<file path="src/rtl/rob_commit_ctrl.sv">
// rob_commit_ctrl: in-order ROB head commit sequencer (ALU writeback, stores, exception flush)
module rob_commit_ctrl #(
  parameter int DATA_W       = 32,
  parameter int FLUSH_CYCLES = 2
) (
  input  logic              clk,
  input  logic              rst,
  input  logic              rob_valid,
  input  logic [DATA_W-1:0] rob_val,
  input  logic [4:0]        rob_rd,
  input  logic              rob_store,
  input  logic [DATA_W-1:0] rob_addr,
  input  logic              rob_ex,
  input  logic [DATA_W-1:0] rob_epc,
  output logic              next_head,
  output logic              rf_we,
  output logic [4:0]        rf_rd,
  output logic [DATA_W-1:0] rf_val,
  output logic              mem_req,
  output logic [DATA_W-1:0] mem_addr,
  output logic [DATA_W-1:0] mem_data,
  input  logic              mem_ack,
  output logic              flush,
  output logic [DATA_W-1:0] epc_out,
  output logic [31:0]       commit_count
);
  typedef enum logic [1:0] {RUN, STORE_WAIT, FLUSH} state_t;
  state_t state, state_nx;
  logic [31:0] fcnt;
  logic alu;
  always_comb begin
    alu       = !rst && state == RUN && rob_valid && !rob_ex && !rob_store;
    next_head = alu || (!rst && state == STORE_WAIT && mem_ack);
    rf_we     = alu && rob_rd != 5'd0;
    rf_rd     = rob_rd;
    rf_val    = rob_val;
    state_nx  = state;
    if (state == RUN && rob_valid) state_nx = rob_ex ? FLUSH : rob_store ? STORE_WAIT : RUN;
    else if (state == STORE_WAIT && mem_ack) state_nx = RUN;
    else if (state == FLUSH && fcnt == 32'd0) state_nx = RUN;
  end
  always_ff @(posedge clk) begin
    if (rst) begin
      state        <= RUN;
      mem_req      <= 1'b0;
      mem_addr     <= '0;
      mem_data     <= '0;
      flush        <= 1'b0;
      epc_out      <= '0;
      commit_count <= 32'd0;
      fcnt         <= 32'd0;
    end else begin
      state <= state_nx;
      if (next_head) commit_count <= commit_count + 32'd1;
      // exception outranks a store on the same head entry
      if (state == RUN && rob_valid && rob_ex) begin
        epc_out <= rob_epc;
        flush   <= 1'b1;
        fcnt    <= 32'(FLUSH_CYCLES - 1);
      end else if (state == RUN && rob_valid && rob_store) begin
        mem_addr <= rob_addr;
        mem_data <= rob_val;
        mem_req  <= 1'b1;
      end
      if (state == STORE_WAIT && mem_ack) mem_req <= 1'b0;
      if (state == FLUSH) begin
        if (fcnt == 32'd0) flush <= 1'b0;
        else fcnt <= fcnt - 32'd1;
      end
    end
  end
endmodule

</file>
<file path="config.mk">
export PLATFORM = ihp-sg13g2
export DESIGN_NAME = rob_commit_ctrl
export DESIGN_NICKNAME = d
export VERILOG_FILES = /design/src/rtl/rob_commit_ctrl.sv
export SDC_FILE = /design/constraint.sdc
export NUM_CORES = 1
export LEC_CHECK = 0
export BUFFER_PORTS_ARGS = -buffer_cell sg13g2_buf_2
export CORE_MARGIN = 20
export CORE_UTILIZATION = 52
export CTS_CLUSTER_SIZE = 8
export DETAILED_ROUTE_END_ITERATION = 7
export HOLD_SLACK_MARGIN = 0.15
export PLACE_DENSITY = 0.89
export SLEW_MARGIN = 10
export SYNTH_ARGS = -nofsm -noshare
export SYNTH_HDL_FRONTEND = slang
export SYNTH_SLANG_ARGS = --single-unit
</file>
<file path="constraint.sdc">
create_clock -name clk -period 1.6 [get_ports clk]
set_input_delay 0.08 -clock clk [delete_from_list [all_inputs] [get_ports clk]]
set_output_delay 0.08 -clock clk [all_outputs]
set_load 0.005 [all_outputs]
</file>
<file path="ihp-sg13g2_excerpts/config.mk">
# Excerpt of ihp-sg13g2/config.mk
# A value set with ?= is a default, which the design's own settings replace.
export DONT_USE_CELLS += \
sg13g2_lgcp_1 \
sg13g2_sighold \
sg13g2_slgcp_1 \
sg13g2_dfrbp_2
export IO_PLACER_V ?= Metal2
export IO_PLACER_H ?= Metal3
export MIN_ROUTING_LAYER    ?= Metal2
export MAX_ROUTING_LAYER    ?= Metal5
</file>
<file path="ihp-sg13g2_excerpts/tech.lef">
# Excerpt of ihp-sg13g2/lef/sg13g2_tech.lef
LAYER Metal1
  TYPE ROUTING ;
  DIRECTION HORIZONTAL ;
  PITCH 0.42 ;
  WIDTH 0.16 ;
END Metal1
LAYER Metal2
  TYPE ROUTING ;
  DIRECTION VERTICAL ;
  PITCH 0.48 ;
  WIDTH 0.20 ;
END Metal2
LAYER Metal3
  TYPE ROUTING ;
  DIRECTION HORIZONTAL ;
  PITCH 0.42 ;
  WIDTH 0.20 ;
END Metal3
LAYER Metal4
  TYPE ROUTING ;
  DIRECTION VERTICAL ;
  PITCH 0.48 ;
  WIDTH 0.20 ;
END Metal4
LAYER Metal5
  TYPE ROUTING ;
  DIRECTION HORIZONTAL ;
  PITCH 0.42 ;
  WIDTH 0.20 ;
END Metal5
# Excerpt of ihp-sg13g2/lef/sg13g2_stdcell.lef
SITE CoreSite
  CLASS CORE ;
  SIZE 0.48 BY 3.78 ;
END CoreSite
</file>
<file path="ihp-sg13g2_excerpts/setRC.tcl">
# Excerpt of ihp-sg13g2/setRC.tcl
# kohm/um and pF/um, for estimates until the routed wires are extracted.
set_layer_rc -layer Metal2 -resistance 2.53519E-03 -capacitance 1.69121E-04
set_layer_rc -layer Metal3 -resistance 1.54329E-03 -capacitance 1.82832E-04
set_layer_rc -layer Metal4 -resistance 6.31424E-04 -capacitance 1.66454E-04
set_layer_rc -layer Metal5 -resistance 6.84051E-04 -capacitance 8.57431E-05
set_wire_rc -signal -resistance 2.07259E-03 -capacitance 1.73072E-04
set_wire_rc -clock -resistance 2.48603E-03 -capacitance 1.44812E-04
</file>
<file path="ihp-sg13g2_excerpts/cells.lib">
/* Excerpt of the cell library that the flow read, with its values unchanged. Cells: for some kinds
   of gate, the type with the most total area after synthesis (run 1). Some cells of the worst setup
   path after synthesis (run 1) are included. Some of that path's arcs have their delay table, with
   only the index points near the path's slews and loads. Where several tables fit an arc's edges,
   the slowest sets its delay; tables that set no delay on this path are left out. Everything else
   is left out. */
/* ihp-sg13g2/lib/sg13g2_stdcell_typ_1p20V_25C.lib */
library (sg13g2_stdcell_typ_1p20V_25C) {
  delay_model : table_lookup;
  capacitive_load_unit (1,pf);
  leakage_power_unit : "1pW";
  time_unit : "1ns";
  voltage_unit : "1V";
  nom_temperature : 25;
  nom_voltage : 1.2;
  operating_conditions (sg13g2_stdcell_typ_1p20V_25C) {
    process : 1;
    temperature : 25;
    voltage : 1.2;
  }
  lu_table_template (TIMING_DELAY_7x7ds1) {
    variable_1 : input_net_transition;
    variable_2 : total_output_net_capacitance;
  }
  cell (sg13g2_a21oi_1) {
    area : 9.072;
    cell_leakage_power : 114.477;
    pin (Y) {
      direction : "output";
      function : "!((A1*A2)+B1)";
    }
    pin (A1) {
      direction : "input";
      capacitance : 0.00301392;
    }
    pin (A2) {
      direction : "input";
      capacitance : 0.00304949;
    }
    pin (B1) {
      direction : "input";
      capacitance : 0.00287829;
    }
  }
  cell (sg13g2_and4_1) {
    area : 14.5152;
    pin (X) {
      direction : "output";
      function : "(A*B*C*D)";
      timing () {
        related_pin : "B";
        timing_sense : positive_unate;
        timing_type : combinational;
        cell_rise (TIMING_DELAY_7x7ds1) {
          index_1 ("0.0186, 0.0966, 0.174");
          index_2 ("0.001, 0.0234, 0.039");
          values ( \
            "0.127583, 0.210797, 0.255763", \
            "0.157046, 0.240545, 0.285983", \
            "0.18056, 0.26552, 0.311143" \
          );
        }
      }
    }
    pin (A) {
      direction : "input";
      capacitance : 0.00236977;
    }
    pin (B) {
      direction : "input";
      capacitance : 0.00249579;
    }
    pin (C) {
      direction : "input";
      capacitance : 0.00249119;
    }
    pin (D) {
      direction : "input";
      capacitance : 0.00249915;
    }
  }
  cell (sg13g2_buf_1) {
    area : 7.2576;
    cell_leakage_power : 110.317;
    pin (X) {
      direction : "output";
      function : "A";
    }
    pin (A) {
      direction : "input";
      capacitance : 0.00226339;
    }
  }
  cell (sg13g2_buf_4) {
    area : 14.5152;
    pin (X) {
      direction : "output";
      function : "A";
      timing () {
        related_pin : "A";
        timing_sense : positive_unate;
        timing_type : combinational;
        cell_fall (TIMING_DELAY_7x7ds1) {
          index_1 ("0.0186, 0.0966");
          index_2 ("0.001, 0.0936");
          values ( \
            "0.0624446, 0.126646", \
            "0.0998451, 0.165055" \
          );
        }
      }
    }
    pin (A) {
      direction : "input";
      capacitance : 0.00370215;
    }
  }
  cell (sg13g2_dfrbpq_1) {
    area : 48.9888;
    cell_leakage_power : 510.516;
    pin (Q) {
      direction : "output";
      function : "IQ";
      timing () {
        related_pin : "CLK";
        timing_sense : non_unate;
        timing_type : rising_edge;
        cell_rise (TIMING_DELAY_7x7ds1) {
          index_1 ("0.0186, 0.0966");
          index_2 ("0.001, 0.0234, 0.039");
          values ( \
            "0.156312, 0.221556, 0.264872", \
            "0.193883, 0.259702, 0.303134" \
          );
        }
      }
    }
    pin (CLK) {
      direction : "input";
      capacitance : 0.00276968;
    }
    pin (D) {
      direction : "input";
      capacitance : 0.00141962;
    }
    pin (RESET_B) {
      direction : "input";
      capacitance : 0.00508666;
    }
    ff (IQ,IQN) {
      clear : "RESET_B'";
      clocked_on : "CLK";
      next_state : "D";
    }
  }
  cell (sg13g2_nand2_1) {
    area : 7.2576;
    cell_leakage_power : 81.2456;
    pin (Y) {
      direction : "output";
      function : "!(A*B)";
    }
    pin (A) {
      direction : "input";
      capacitance : 0.00288593;
    }
    pin (B) {
      direction : "input";
      capacitance : 0.00297812;
    }
  }
  cell (sg13g2_nand4_1) {
    area : 10.8864;
    pin (Y) {
      direction : "output";
      function : "!(A*B*C*D)";
      timing () {
        related_pin : "A";
        timing_sense : negative_unate;
        timing_type : combinational;
        cell_fall (TIMING_DELAY_7x7ds1) {
          index_1 ("0.0186, 0.0966, 0.174");
          index_2 ("0.001, 0.0234");
          values ( \
            "0.0571422, 0.23621", \
            "0.0832838, 0.269501", \
            "0.101703, 0.302745" \
          );
        }
      }
    }
    pin (A) {
      direction : "input";
      capacitance : 0.00287103;
    }
    pin (B) {
      direction : "input";
      capacitance : 0.00301034;
    }
    pin (C) {
      direction : "input";
      capacitance : 0.00302907;
    }
    pin (D) {
      direction : "input";
      capacitance : 0.00299934;
    }
  }
  cell (sg13g2_nor2_1) {
    area : 7.2576;
    cell_leakage_power : 82.9235;
    pin (Y) {
      direction : "output";
      function : "!(A+B)";
      timing () {
        related_pin : "B";
        timing_sense : negative_unate;
        timing_type : combinational;
        cell_fall (TIMING_DELAY_7x7ds1) {
          index_1 ("0.0186, 0.0966");
          index_2 ("0.001, 0.0234");
          values ( \
            "0.0219387, 0.0737406", \
            "0.0431965, 0.119781" \
          );
        }
      }
    }
    pin (A) {
      direction : "input";
      capacitance : 0.00304068;
    }
    pin (B) {
      direction : "input";
      capacitance : 0.00291906;
    }
  }
  cell (sg13g2_or4_1) {
    area : 14.5152;
    pin (X) {
      direction : "output";
      function : "(A+B+C+D)";
      timing () {
        related_pin : "D";
        timing_sense : positive_unate;
        timing_type : combinational;
        cell_fall (TIMING_DELAY_7x7ds1) {
          index_1 ("0.0186, 0.0966, 0.174");
          index_2 ("0.001, 0.0234, 0.039");
          values ( \
            "0.140717, 0.227439, 0.269335", \
            "0.166576, 0.253652, 0.295168", \
            "0.190548, 0.278023, 0.319844" \
          );
        }
      }
    }
    pin (A) {
      direction : "input";
      capacitance : 0.00258785;
    }
    pin (B) {
      direction : "input";
      capacitance : 0.00249715;
    }
    pin (C) {
      direction : "input";
      capacitance : 0.00246439;
    }
    pin (D) {
      direction : "input";
      capacitance : 0.00238229;
    }
  }
  cell (sg13g2_xnor2_1) {
    area : 14.5152;
    pin (Y) {
      direction : "output";
      function : "!(A^B)";
      timing () {
        related_pin : "B";
        timing_sense : positive_unate;
        timing_type : combinational;
        when : "A";
        cell_rise (TIMING_DELAY_7x7ds1) {
          index_1 ("0.0966, 0.174");
          index_2 ("0.001, 0.0234");
          values ( \
            "0.100331, 0.168662", \
            "0.121679, 0.190904" \
          );
        }
      }
    }
    pin (A) {
      direction : "input";
      capacitance : 0.00562179;
    }
    pin (B) {
      direction : "input";
      capacitance : 0.00508831;
    }
  }
}
</file>
# Use of the excerpt's cells after synthesis (run 1)
synth_cell_usage:
  columns: ["cell", "n", "area_um2"]
  rows:
  - ["dfrbpq_1", 164, 8034.2]
  - ["nand2_1", 220, 1596.7]
  - ["a21oi_1", 108, 979.8]
  - ["buf_1", 65, 471.7]
  - ["nor2_1", 50, 362.9]
  - ["xnor2_1", 15, 217.7]
  - ["nand4_1", 9, 98.0]
  - ["buf_4", 5, 72.6]
  - ["and4_1", 4, 58.1]
  - ["or4_1", 3, 43.5]
  - ["other types (25)", 222, 2418.0]
  - ["all cells", 865, 14353.1]

# Worst setup path after synthesis (run 1), arc by arc
# OpenSTA, ideal clock, no wires.
synth_launch:
  path_type: "register to register"
  launch_clk_at_ns: 0.0000
synth_path_arcs:
  columns: ["cell", "arc", "edges", "in_slew_ns", "output_load_pF", "arc_delay_ns"]
  rows:
  - ["dfrbpq_1", "CLK->Q", "rise->rise", 0.0000, 0.0196, 0.2013]
  - ["and4_1", "B->X", "rise->rise", 0.0884, 0.0027, 0.1602]
  - ["buf_2", "A->X", "rise->rise", 0.0383, 0.0146, 0.0864]
  - ["nand4_1", "A->Y", "rise->fall", 0.0421, 0.0023, 0.0754]
  - ["or4_1", "D->X", "fall->fall", 0.0676, 0.0022, 0.1618]
  - ["buf_1", "A->X", "fall->fall", 0.0398, 0.0126, 0.0905]
  - ["buf_4", "A->X", "fall->fall", 0.0488, 0.0324, 0.0988]
  - ["nor3_1", "A->Y", "fall->rise", 0.0400, 0.0051, 0.1204]
  - ["xnor2_1", "B->Y", "rise->rise", 0.1132, 0.0030, 0.1110]
  - ["nor2_1", "B->Y", "rise->fall", 0.0705, 0.0014, 0.0374]
synth_capture:
  arrival_time_ns: 1.1430
  required_time_ns: 1.4762
  path_slack_ns: 0.3332

==> results of run 1 <==
[worst max path at each step]
stage                    startpoint                to  slack, ns  cells after the start
floorplan           commit_count[8]  commit_count[25]       0.33                      9
global placement            fcnt[0]          fcnt[12]       0.19                      7
finish                          rst             rf_we       0.09                      7
global route               state[1]       epc_out[18]       0.01                      8
CTS                        state[0]       epc_out[12]       0.03                      8
detailed placement          fcnt[7]          fcnt[13]       0.13                      8
[kinds of logic after synthesis]
| logic type | after synthesis | synth area share |
|---|---|---|
| AOI/OAI and AO/OA | 161 | 0.108 |
| xor gates and xnor gates | 36 | 0.0364 |
| buffers and inverters | 114 | 0.0647 |
| DFF | 164 | 0.560 |
| other | 1 | 0.000506 |
| and+or+nand+nor | 389 | 0.230 |
[metrics by stage]
step,hold WS (ns),worst slack [ns],instances
after global routing,0.218,0.0108,1449
after global placement,0.250,0.186,1288
final,0.249,0.0852,1449
after detailed placement,0.253,0.127,1288
after floorplan,0.186,0.333,1028
after CTS,0.233,0.0328,1448
[sequential cells by signal, summed over array words and instances, names as in the netlist]
register / flops
epc_out: 32
mem_data: 32
state: 2
fcnt: 32
mem_req: 1
flush: 1
mem_addr: 32
commit_count: 32
[power by group through the flow]
stage                     registers, mW  logic (mW)  clock network [mW]
final                              6.10        2.27                4.44
after floorplan                    6.09        1.56                   0
after global routing               6.12        2.43                4.63
after detailed placement           6.13        1.99                   0
after CTS                          6.09        2.17                4.35
after global placement             6.12        1.93                   0
[cell usage after synthesis, drive strengths merged, types with 9 or more instances]
cell type	n	area [um^2]
nand2	221	1610
dfrbpq	164	8030
a21oi	114	1070
buf	94	820
nor2	55	417
o21ai	24	218
nor3	21	212
xor2	21	305
inv	20	109
nor4	18	294
nand3	17	154
a22oi	16	174
xnor2	15	218
nand2b	11	99.8
nand4	9	98.0
[placed cells by master, fill, tap and decap left out, types with 6 or more instances in the layout]
cell	netlist	final
a21oi_1	108	108
nand4_1	9	9
xor2_1	21	21
nor2_1	50	50
o21ai_1	24	24
and2_1	8	7
and3_1	6	6
nor4_1	9	8
dfrbpq_1	164	163
inv_1	20	24
buf_16	0	16
buf_8	4	35
a22oi_1	16	16
nand3_1	17	17
nand2b_1	11	11
nor3_1	18	18
buf_2	20	281
nand2_1	220	220
buf_1	65	69
xnor2_1	15	15
nor4_2	9	10
a21oi_2	6	6
tiehi	1	164
dlygate4sd3_1	0	107
[routing by layer]
metal / GRT usage / share of wire / vias up
Metal5: 0.00108 / 0.0043 / -
Metal4: 0.0309 / 0.12 / 15
Metal3: 0.180 / 0.37 / 624
Metal2: 0.370 / 0.50 / 4078
Metal1: - / - / 3990
[area by class of cell]
cell class,instances,share of cell area
Sequential cell,164,0.380
Tie cell,164,0.0563
Clock buffer,49,0.0711
Multi-Input combinational cell,586,0.255
Timing Repair Buffer,462,0.231
Clock inverter,4,0.00103
Inverter,20,0.00515
[repair_timing]
action | 4_1_cts | 5_1_grt
gates resized for setup | 0 | 7
endpoints found under the setup margin | 0 | 16
hold buffers | 107 | 0
endpoints found under the hold margin | 118 | 0
setup buffers | 0 | 1
[tightest hold or removal path, cell delays in order]
cell	delay [ns]
dlygate4sd3_1	0.36
buf_2	0.07
nand2_1	0.03
a21oi_1	0.05
==> out/results.ini, run 1 <==
[status]
outcome=complete, but fails checks
violations=fanout limit

[finish]
multi_input_area_um2=5400
seqCellArea_um2=8040
fillers=950
diodes=0
design_area_um2=21100
drive_gt1_frac=0.251
area_delta_synth_final_pct=47.3
final_util=0.786
nets=1554

[synthesis]
syn_area_um2=14400
seq_area_frac_synth=0.560
synthCells=865
avgSynthCellArea_um2=16.6
ys_warn_count=1
ys_types=35
synth_ff_type=dfrbpq_1
ys_seq_elements=164

[routing]
metal3_length_um=16900
metal2_length_um=22900
wirelength_um=45700
drt_iter0_markers=708
vias=8707
drc_errors=0
firstDrtPassIters=5
wl_metal4_um=5670
antenna_left=0
via_per_inst=6.01
wl_per_cell_um=31.5

[power]
p_switching_mw=2.92
p_int_mw=9.89
pwr-share-seq=0.476
switching_share=0.228
p_per_area_nw_per_um2=606
vdd_drop_max_mv=11.5
total_power_mw=12.8
power_leakage_nw=557
comb_power_share=0.177
power_frac_clock=0.347

[critical_path]
slowest_stage=dlygate4sd3_1
criticalPathCategory=primary input to output pin
cpMostUsedCell=buf_1
reg2reg_depth=8
crit_path_start_kind=primary input
crit_arrival_ns=1.43
critPathMaxFanout=8
critPathRequiredTime_ns=1.52
slowest_delay_ns=0.36
r2r-start=state[1]
crit_chain=dlygate4sd3_1, buf_2, buf_1, buf_1, buf_1, nor4_1, buf_2
cpLargestDelayFamily=buffers and inverters
crit_buf_inv=6
reg2reg_to=epc_out[12]
r2r_slack_ns=0.10
setup.worst_path.end_class=output pin

[clocking]
clk_path_buf_depth=3
numClockSinks=164
cts-root-buf=buf_8
path_clk_slew_ns=0.03
cts_tree=done
h-tree-depth=5
cts_buffers=49
insertion_delay_ns=0.38

[sta]
rsz0062_at_grt=no
timing.fmax_mhz=660
finalHoldViolations=0
fin_skew_ns=0.0184
slew_headroom=0.853
finalCritPeriodShare=0.947
fin_crit_ns=1.51
finalSetupViolations=0
drv_fanout=1
slew_violations=0
timing.setup.tns_ns=0
tightest_slew_ns=0.369

[floorplanning]
die_y_um=206
start_util=0.533
io_pins=276
row_count=43
core_area_um2=26900
nWellTaps=0
die_w_um=206
die_area_um2=42500

[hold_path]
hold_start=rob_addr[21]
hold_path.class=primary input to flop
min_delay_path_depth=4
whs_endpoint=mem_addr[21]

[placed_design]
place.port_buffers=275
gp_congestion=0.628
dp_hpwl_um=26800
dpl_cell_area_um2=17800

[grt]
grtUsageTotal=0.139
antenna_found_initial=0
grt_pass1_vias=8442
gr-total-overflow=0
grt_max_degree=17
grt_pass1_wl_um=65200

[flow_run]
maxCapViolCount=0

(Power assumes the default switching activity.)
==> run 2, diff against run 1 <==
CAP_MARGIN = 20   (was not set)
CORE_UTILIZATION = 45   (was 52)
PLACE_DENSITY = 0.82   (was 0.89)
clock period = 1.35 ns   (was 1.6 ns; I/O delays follow)
==> run 2 against run 1 <==
Net effect:
- largest cell class unchanged
- register-to-register slack lost 0.05 ns
- global-route usage shrank 2.8 points
- sequential power is 18% higher
- largest power group unchanged
- cell count increased by 3.1%
- utilization down 8.6 points
- the run still ends with fanout limit unresolved
- setup slack got worse by 0.032 ns
- worst hold slack worse by 0.083 ns
==> out/results.ini, run 2 (synthesis gave the netlist of run 1 again) <==
[status]
outcome=complete, but fails checks  ; unchanged
violations=fanout limit  ; unchanged

[floorplanning]
die_w_um=219  ; was 206 um
die_y_um=219  ; was 206 um
core_area_um2=31000  ; was 26900 um^2
start_util=0.464  ; was 0.533
nWellTaps=0  ; unchanged
io_pins=276  ; unchanged
die_area_um2=47800  ; was 42500 um^2
row_count=46  ; was 43

[power]
p_switching_mw=3.41  ; was 2.92 mW
p_per_area_nw_per_um2=708  ; was 606 nW/um^2
switching_share=0.222  ; was 0.228
p_int_mw=11.9  ; was 9.89 mW
power_leakage_nw=767  ; was 557 nW
comb_power_share=0.195  ; was 0.177
pwr-share-seq=0.469  ; was 0.476
power_frac_clock=0.336  ; was 0.347
vdd_drop_max_mv=15.9  ; was 11.5 mV

[routing]
wl_per_cell_um=27.4  ; was 31.5 um
vias=8251  ; was 8707
wirelength_um=41000  ; was 45700 um
firstDrtPassIters=4  ; was 5
via_per_inst=5.52  ; was 6.01
drt_iter0_markers=459  ; was 708
antenna_left=0  ; unchanged
drc_errors=0  ; unchanged

[flow_run]
maxCapViolCount=0  ; unchanged

[clocking]
h-tree-depth=5  ; unchanged
cts_tree=done  ; unchanged
numClockSinks=164  ; unchanged
path_clk_slew_ns=0.03  ; about the same
insertion_delay_ns=0.37  ; was 0.38 ns
clk_path_buf_depth=3  ; unchanged
cts-root-buf=buf_8  ; unchanged
cts_buffers=49  ; unchanged

[critical_path]
criticalPathCategory=flop to flop  ; was primary input to output pin
r2r-start=commit_count[5]  ; was state[1]
reg2reg_depth=7  ; was 8
cp-startpoint=commit_count[5]  ; was rst
setup.worst_path.end_class=flop  ; was output pin
crit_arrival_ns=1.54  ; was 1.43 ns
r2r_slack_ns=0.05  ; was 0.10 ns
critPathRequiredTime_ns=1.59  ; was 1.52 ns
critPathMaxFanout=6  ; was 8
reg2reg_to=commit_count[28]  ; was epc_out[12]
crit_path_start_kind=flop  ; was primary input

[finish]
layout_commonest_cell=buf_2  ; unchanged
nets=1599  ; was 1554
drive_gt1_frac=0.269  ; was 0.251
fillers=1338  ; was 950
final_cells=1494  ; was 1449
area_delta_synth_final_pct=50.9  ; was 47.3%
layout_common_cells=buf_2 (299), nand2_1 (218), tiehi (164), dfrbpq_1 (162), a21oi_1 (107)  ; was buf_2 (281), nand2_1 (220), tiehi (164), dfrbpq_1 (163), a21oi_1 (108)
design_area_um2=21700  ; was 21100 um^2
diodes=0  ; unchanged

[grt]
grt_pass1_wl_um=60800  ; was 65200 um
gr-total-overflow=0  ; unchanged
grtUsageTotal=0.111  ; was 0.139
antenna_found_initial=0  ; unchanged
grt_max_degree=17  ; unchanged
grt_pass1_vias=8268  ; was 8442

[sta]
timing.fmax_mhz=771
fin_crit_ns=1.30
drv_fanout=1  ; unchanged
rsz0062_at_grt=yes  ; was no
finalHoldViolations=0  ; unchanged
timing.setup.tns_ns=0  ; unchanged
finalSetupViolations=0  ; unchanged
tightest_slew_ns=0.264  ; was 0.369 ns
finalCritPeriodShare=0.961
slew_headroom=0.895  ; was 0.853
worst_slack_ns=0.0527  ; was 0.0852 ns
holdWs_ns=0.165  ; was 0.249 ns
fin_skew_ns=0.00728  ; was 0.0184 ns
slew_violations=0  ; unchanged

[placed_design]
dpl_cell_area_um2=18100  ; was 17800 um^2
gp_congestion=0.626  ; was 0.628
dp_hpwl_um=28400  ; was 26800 um
place.port_buffers=275  ; unchanged
pre_cts_ws_ns=-0.00629  ; was 0.127 ns
dp_cells=1326  ; was 1288

[hold_path]
whs_endpoint=commit_count[6]  ; was mem_addr[21]
hold_start=rst  ; was rob_addr[21]
min_delay_path_depth=7  ; was 4
hold_path.class=primary input to flop  ; unchanged

==> run 2: layout make-up <==
cell class,count,area [um^2],area share
Tie cell,164,1190,0.0550
Clock buffer,49,1500,0.0695
Clock inverter,4,21.8,0.00101
Sequential cell,164,8040,0.371
Multi-Input combinational cell,586,5480,0.253
Timing Repair Buffer,507,5310,0.245
Inverter,20,109,0.00503
==> run 2: worst max-delay path, cell delays in order (launching register included) <==
cell      delay, ns
dfrbpq_1       0.22
and3_1         0.17
nand4_1        0.12
or4_1          0.24
buf_4          0.11
nor4_2         0.15
xnor2_1        0.12
nor2_1         0.05
==> run 2: per-stage QoR <==
| stage | power, mW | util |
|---|---|---|
| global route | 15.9 | 0.699 |
| finish | 15.3 | 0.699 |
| CTS | 15.1 | 0.692 |
| detailed placement | 9.79 | 0.586 |
| global placement | 9.70 | 0.586 |
| floorplan | 9.07 | - |
==> run 2: worst max-delay path by stage <==
stage                       endpoint
global placement    commit_count[19]
global route                   rf_we
finish              commit_count[28]
floorplan           commit_count[25]
CTS                         fcnt[28]
detailed placement      mem_data[21]
==> run 2: per-layer routing <==
| layer | global-route usage | wire length (um) | vias to the layer above |
|---|---|---|---|
| Metal1 | - | - | 4066 |
| Metal2 | 0.294 | 22100 | 3826 |
| Metal3 | 0.159 | 16300 | 359 |
| Metal4 | 0.00727 | 2610 | 0 |
| Metal5 | 0 | 0 | - |
==> run 2: timing repair <==
action | CTS | global route
pin swaps | 2 | 16
setup endpoints to repair | 4 | 102
hold buffers | 105 | 0
gates cloned | 0 | 0
endpoints found under the hold margin | 106 | 0
gates resized for setup | 2 | 31
setup buffers | 1 | 9
==> run 2: power groups by stage <==
stage / combinational [mW] / clock, mW / sequential, mW
final: 2.99 / 5.15 / 7.19
after global routing: 3.24 / 5.40 / 7.21
after CTS: 2.79 / 5.16 / 7.18
after detailed placement: 2.55 / 0 / 7.24
after global placement: 2.48 / 0 / 7.22
after floorplan: 1.85 / 0 / 7.22
==> run 3, diff against run 2 <==
PLACE_DENSITY = 0.79   (was 0.82)
clock period = 1.6 ns   (was 1.35 ns; I/O delays follow)
==> run 3 against run 2 <==
Net effect:
- the run still ends with fanout limit unresolved
- critical path depth up 1
- global-route usage down 0.24 points
- final area down 2.8%
- worst hold slack worse by 0.017 ns
- die area unchanged
- critical endpoint is now fcnt[4]
- largest cell class unchanged
==> out/results.ini, run 3 (synthesis gave the netlist of run 1 again) <==
[status]
outcome=complete, but fails checks  ; unchanged
violations=fanout limit  ; unchanged

[floorplanning]
core_area_um2=31000  ; unchanged
row_count=46  ; unchanged
die_y_um=219  ; unchanged
io_pins=276  ; unchanged
nWellTaps=0  ; unchanged
start_util=0.464  ; unchanged
die_w_um=219  ; unchanged
die_area_um2=47800  ; unchanged

[sta]
timing.setup.tns_ns=0  ; unchanged
slew_violations=0  ; unchanged
fin_crit_ns=1.50  ; was 1.30 ns
timing.fmax_mhz=666  ; was 771 MHz
finalSetupViolations=0  ; unchanged
tightest_slew_ns=0.377  ; was 0.264 ns
rsz0062_at_grt=no  ; was yes
finalHoldViolations=0  ; unchanged
slew_headroom=0.850  ; was 0.895
drv_fanout=1  ; unchanged
finalCritPeriodShare=0.939  ; was 0.961
fin_skew_ns=0.00709  ; was 0.00728 ns

[clocking]
numClockSinks=164  ; unchanged
clk_path_buf_depth=3  ; unchanged
h-tree-depth=5  ; unchanged
path_clk_slew_ns=0.03  ; about the same
cts-root-buf=buf_8  ; unchanged
cts_tree=done  ; unchanged
cts_buffers=49  ; unchanged
insertion_delay_ns=0.37  ; about the same

[critical_path]
r2r-start=fcnt[7]  ; was commit_count[5]
critPathMaxFanout=8  ; was 6
reg2reg_depth=8  ; was 7
cp-startpoint=fcnt[7]  ; was commit_count[5]
r2r_slack_ns=0.1  ; was 0.05 ns
setup.worst_path.end_class=flop  ; unchanged
critPathRequiredTime_ns=1.84  ; was 1.59 ns
reg2reg_to=fcnt[4]  ; was commit_count[28]
crit_path_start_kind=flop  ; unchanged
criticalPathCategory=flop to flop  ; unchanged
crit_arrival_ns=1.74  ; was 1.54 ns

[power]
power_leakage_nw=789  ; was 767 nW
comb_power_share=0.176  ; was 0.195
p_switching_mw=2.84  ; was 3.41 mW
switching_share=0.223  ; was 0.222
power_frac_clock=0.345  ; was 0.336
vdd_drop_max_mv=25.1  ; was 15.9 mV
p_per_area_nw_per_um2=604  ; was 708 nW/um^2
pwr-share-seq=0.479  ; was 0.469
p_int_mw=9.87  ; was 11.9 mW

[routing]
vias=7970  ; was 8251
antenna_left=0  ; unchanged
via_per_inst=5.52  ; about the same
wl_per_cell_um=27.4  ; about the same
wirelength_um=39600  ; was 41000 um
drt_iter0_markers=458  ; was 459
firstDrtPassIters=4  ; unchanged
drc_errors=0  ; unchanged

[grt]
gr-total-overflow=0  ; unchanged
grt_pass1_wl_um=59300  ; was 60800 um
antenna_found_initial=0  ; unchanged
grtUsageTotal=0.109  ; was 0.111
grt_max_degree=17  ; unchanged
grt_pass1_vias=8141  ; was 8268

[hold_path]
hold_start=rob_valid  ; was rst
hold_path.class=primary input to flop  ; unchanged
whs_endpoint=state[1]  ; was commit_count[6]
min_delay_path_depth=4  ; was 7

[placed_design]
gp_congestion=0.623  ; was 0.626
dp_cells=1289  ; was 1326
place.port_buffers=275  ; unchanged
dp_hpwl_um=26700  ; was 28400 um

[finish]
area_delta_synth_final_pct=46.6  ; was 50.9%
seqCellArea_um2=8030  ; was 8040 um^2
multi_input_area_um2=5390  ; was 5480 um^2
nets=1549  ; was 1599
diodes=0  ; unchanged
layout_common_cells=buf_2 (283), nand2_1 (220), dfrbpq_1 (164), tiehi (164), a21oi_1 (108)  ; was buf_2 (299), nand2_1 (218), tiehi (164), dfrbpq_1 (162), a21oi_1 (107)
drive_gt1_frac=0.251  ; was 0.269
final_cells=1444  ; was 1494
fillers=1403  ; was 1338
layout_commonest_cell=buf_2  ; unchanged

[flow_run]
maxCapViolCount=0  ; unchanged

[run 3: metrics by stage]
step | util | setup slack (ns) | hold slack (ns) | cell area (um^2) | power (mW)
finish | 0.679 | 0.0974 | 0.148 | 21000 | 12.7
global route | 0.679 | 0.00922 | 0.168 | 21000 | 13.2
CTS | 0.679 | 0.0409 | 0.160 | 21000 | 12.6
detailed placement | 0.576 | 0.0961 | 0.254 | 17800 | 8.11
global placement | 0.576 | 0.162 | 0.251 | 17800 | 8.07
floorplan | - | 0.333 | 0.186 | 15500 | 7.65
[run 3: worst max path at each step]
stage	end	slack (ns)	cells after the start
finish	fcnt[4]	0.1	8
global route	fcnt[8]	0.009	8
CTS	fcnt[8]	0.04	8
global placement	fcnt[9]	0.16	7
floorplan	commit_count[25]	0.33	9
detailed placement	fcnt[10]	0.1	8
[run 3: final cells by class]
class | instances | area share
flip-flops and latches | 164 | 0.382
multi-input cells | 586 | 0.256
repair buffers | 457 | 0.228
clock buffers | 49 | 0.0715
tie cells | 164 | 0.0566
inverters | 20 | 0.00517
clock inverters | 4 | 0.00103
[run 3: critical path, cell delays in order, from the launching register on]
cell and delay, ns:
dfrbpq_1 0.22, nor4_2 0.21, nand4_1 0.17, buf_4 0.15
nor3_2 0.17, nor3_2 0.12, buf_1 0.15, a22oi_1 0.11
o21ai_1 0.07
[run 3: repair_timing]
| action | 4_1_cts | 5_1_grt |
|---|---|---|
| hold buffers | 102 | 0 |
| resized for setup | 0 | 4 |
| setup endpoints to repair | 0 | 17 |
| endpoints found under the hold margin | 117 | 0 |
| setup buffers | 0 | 0 |
[run 3: layer usage]
layer | up-vias | track usage | wire length, um | share of wire
Metal5 | - | 0 | 0 | 0
Metal4 | 0 | 0.00810 | 2200 | 0.056
Metal3 | 277 | 0.156 | 16200 | 0.41
Metal2 | 3727 | 0.286 | 21200 | 0.54
Metal1 | 3966 | - | - | -
[run 3: power by group through the flow]
stage	clock network, mW	logic, mW	registers (mW)
after floorplan	0	1.56	6.09
after global placement	0	1.95	6.12
after detailed placement	0	1.98	6.13
after CTS	4.38	2.16	6.08
after global routing	4.62	2.43	6.11
final	4.38	2.24	6.09
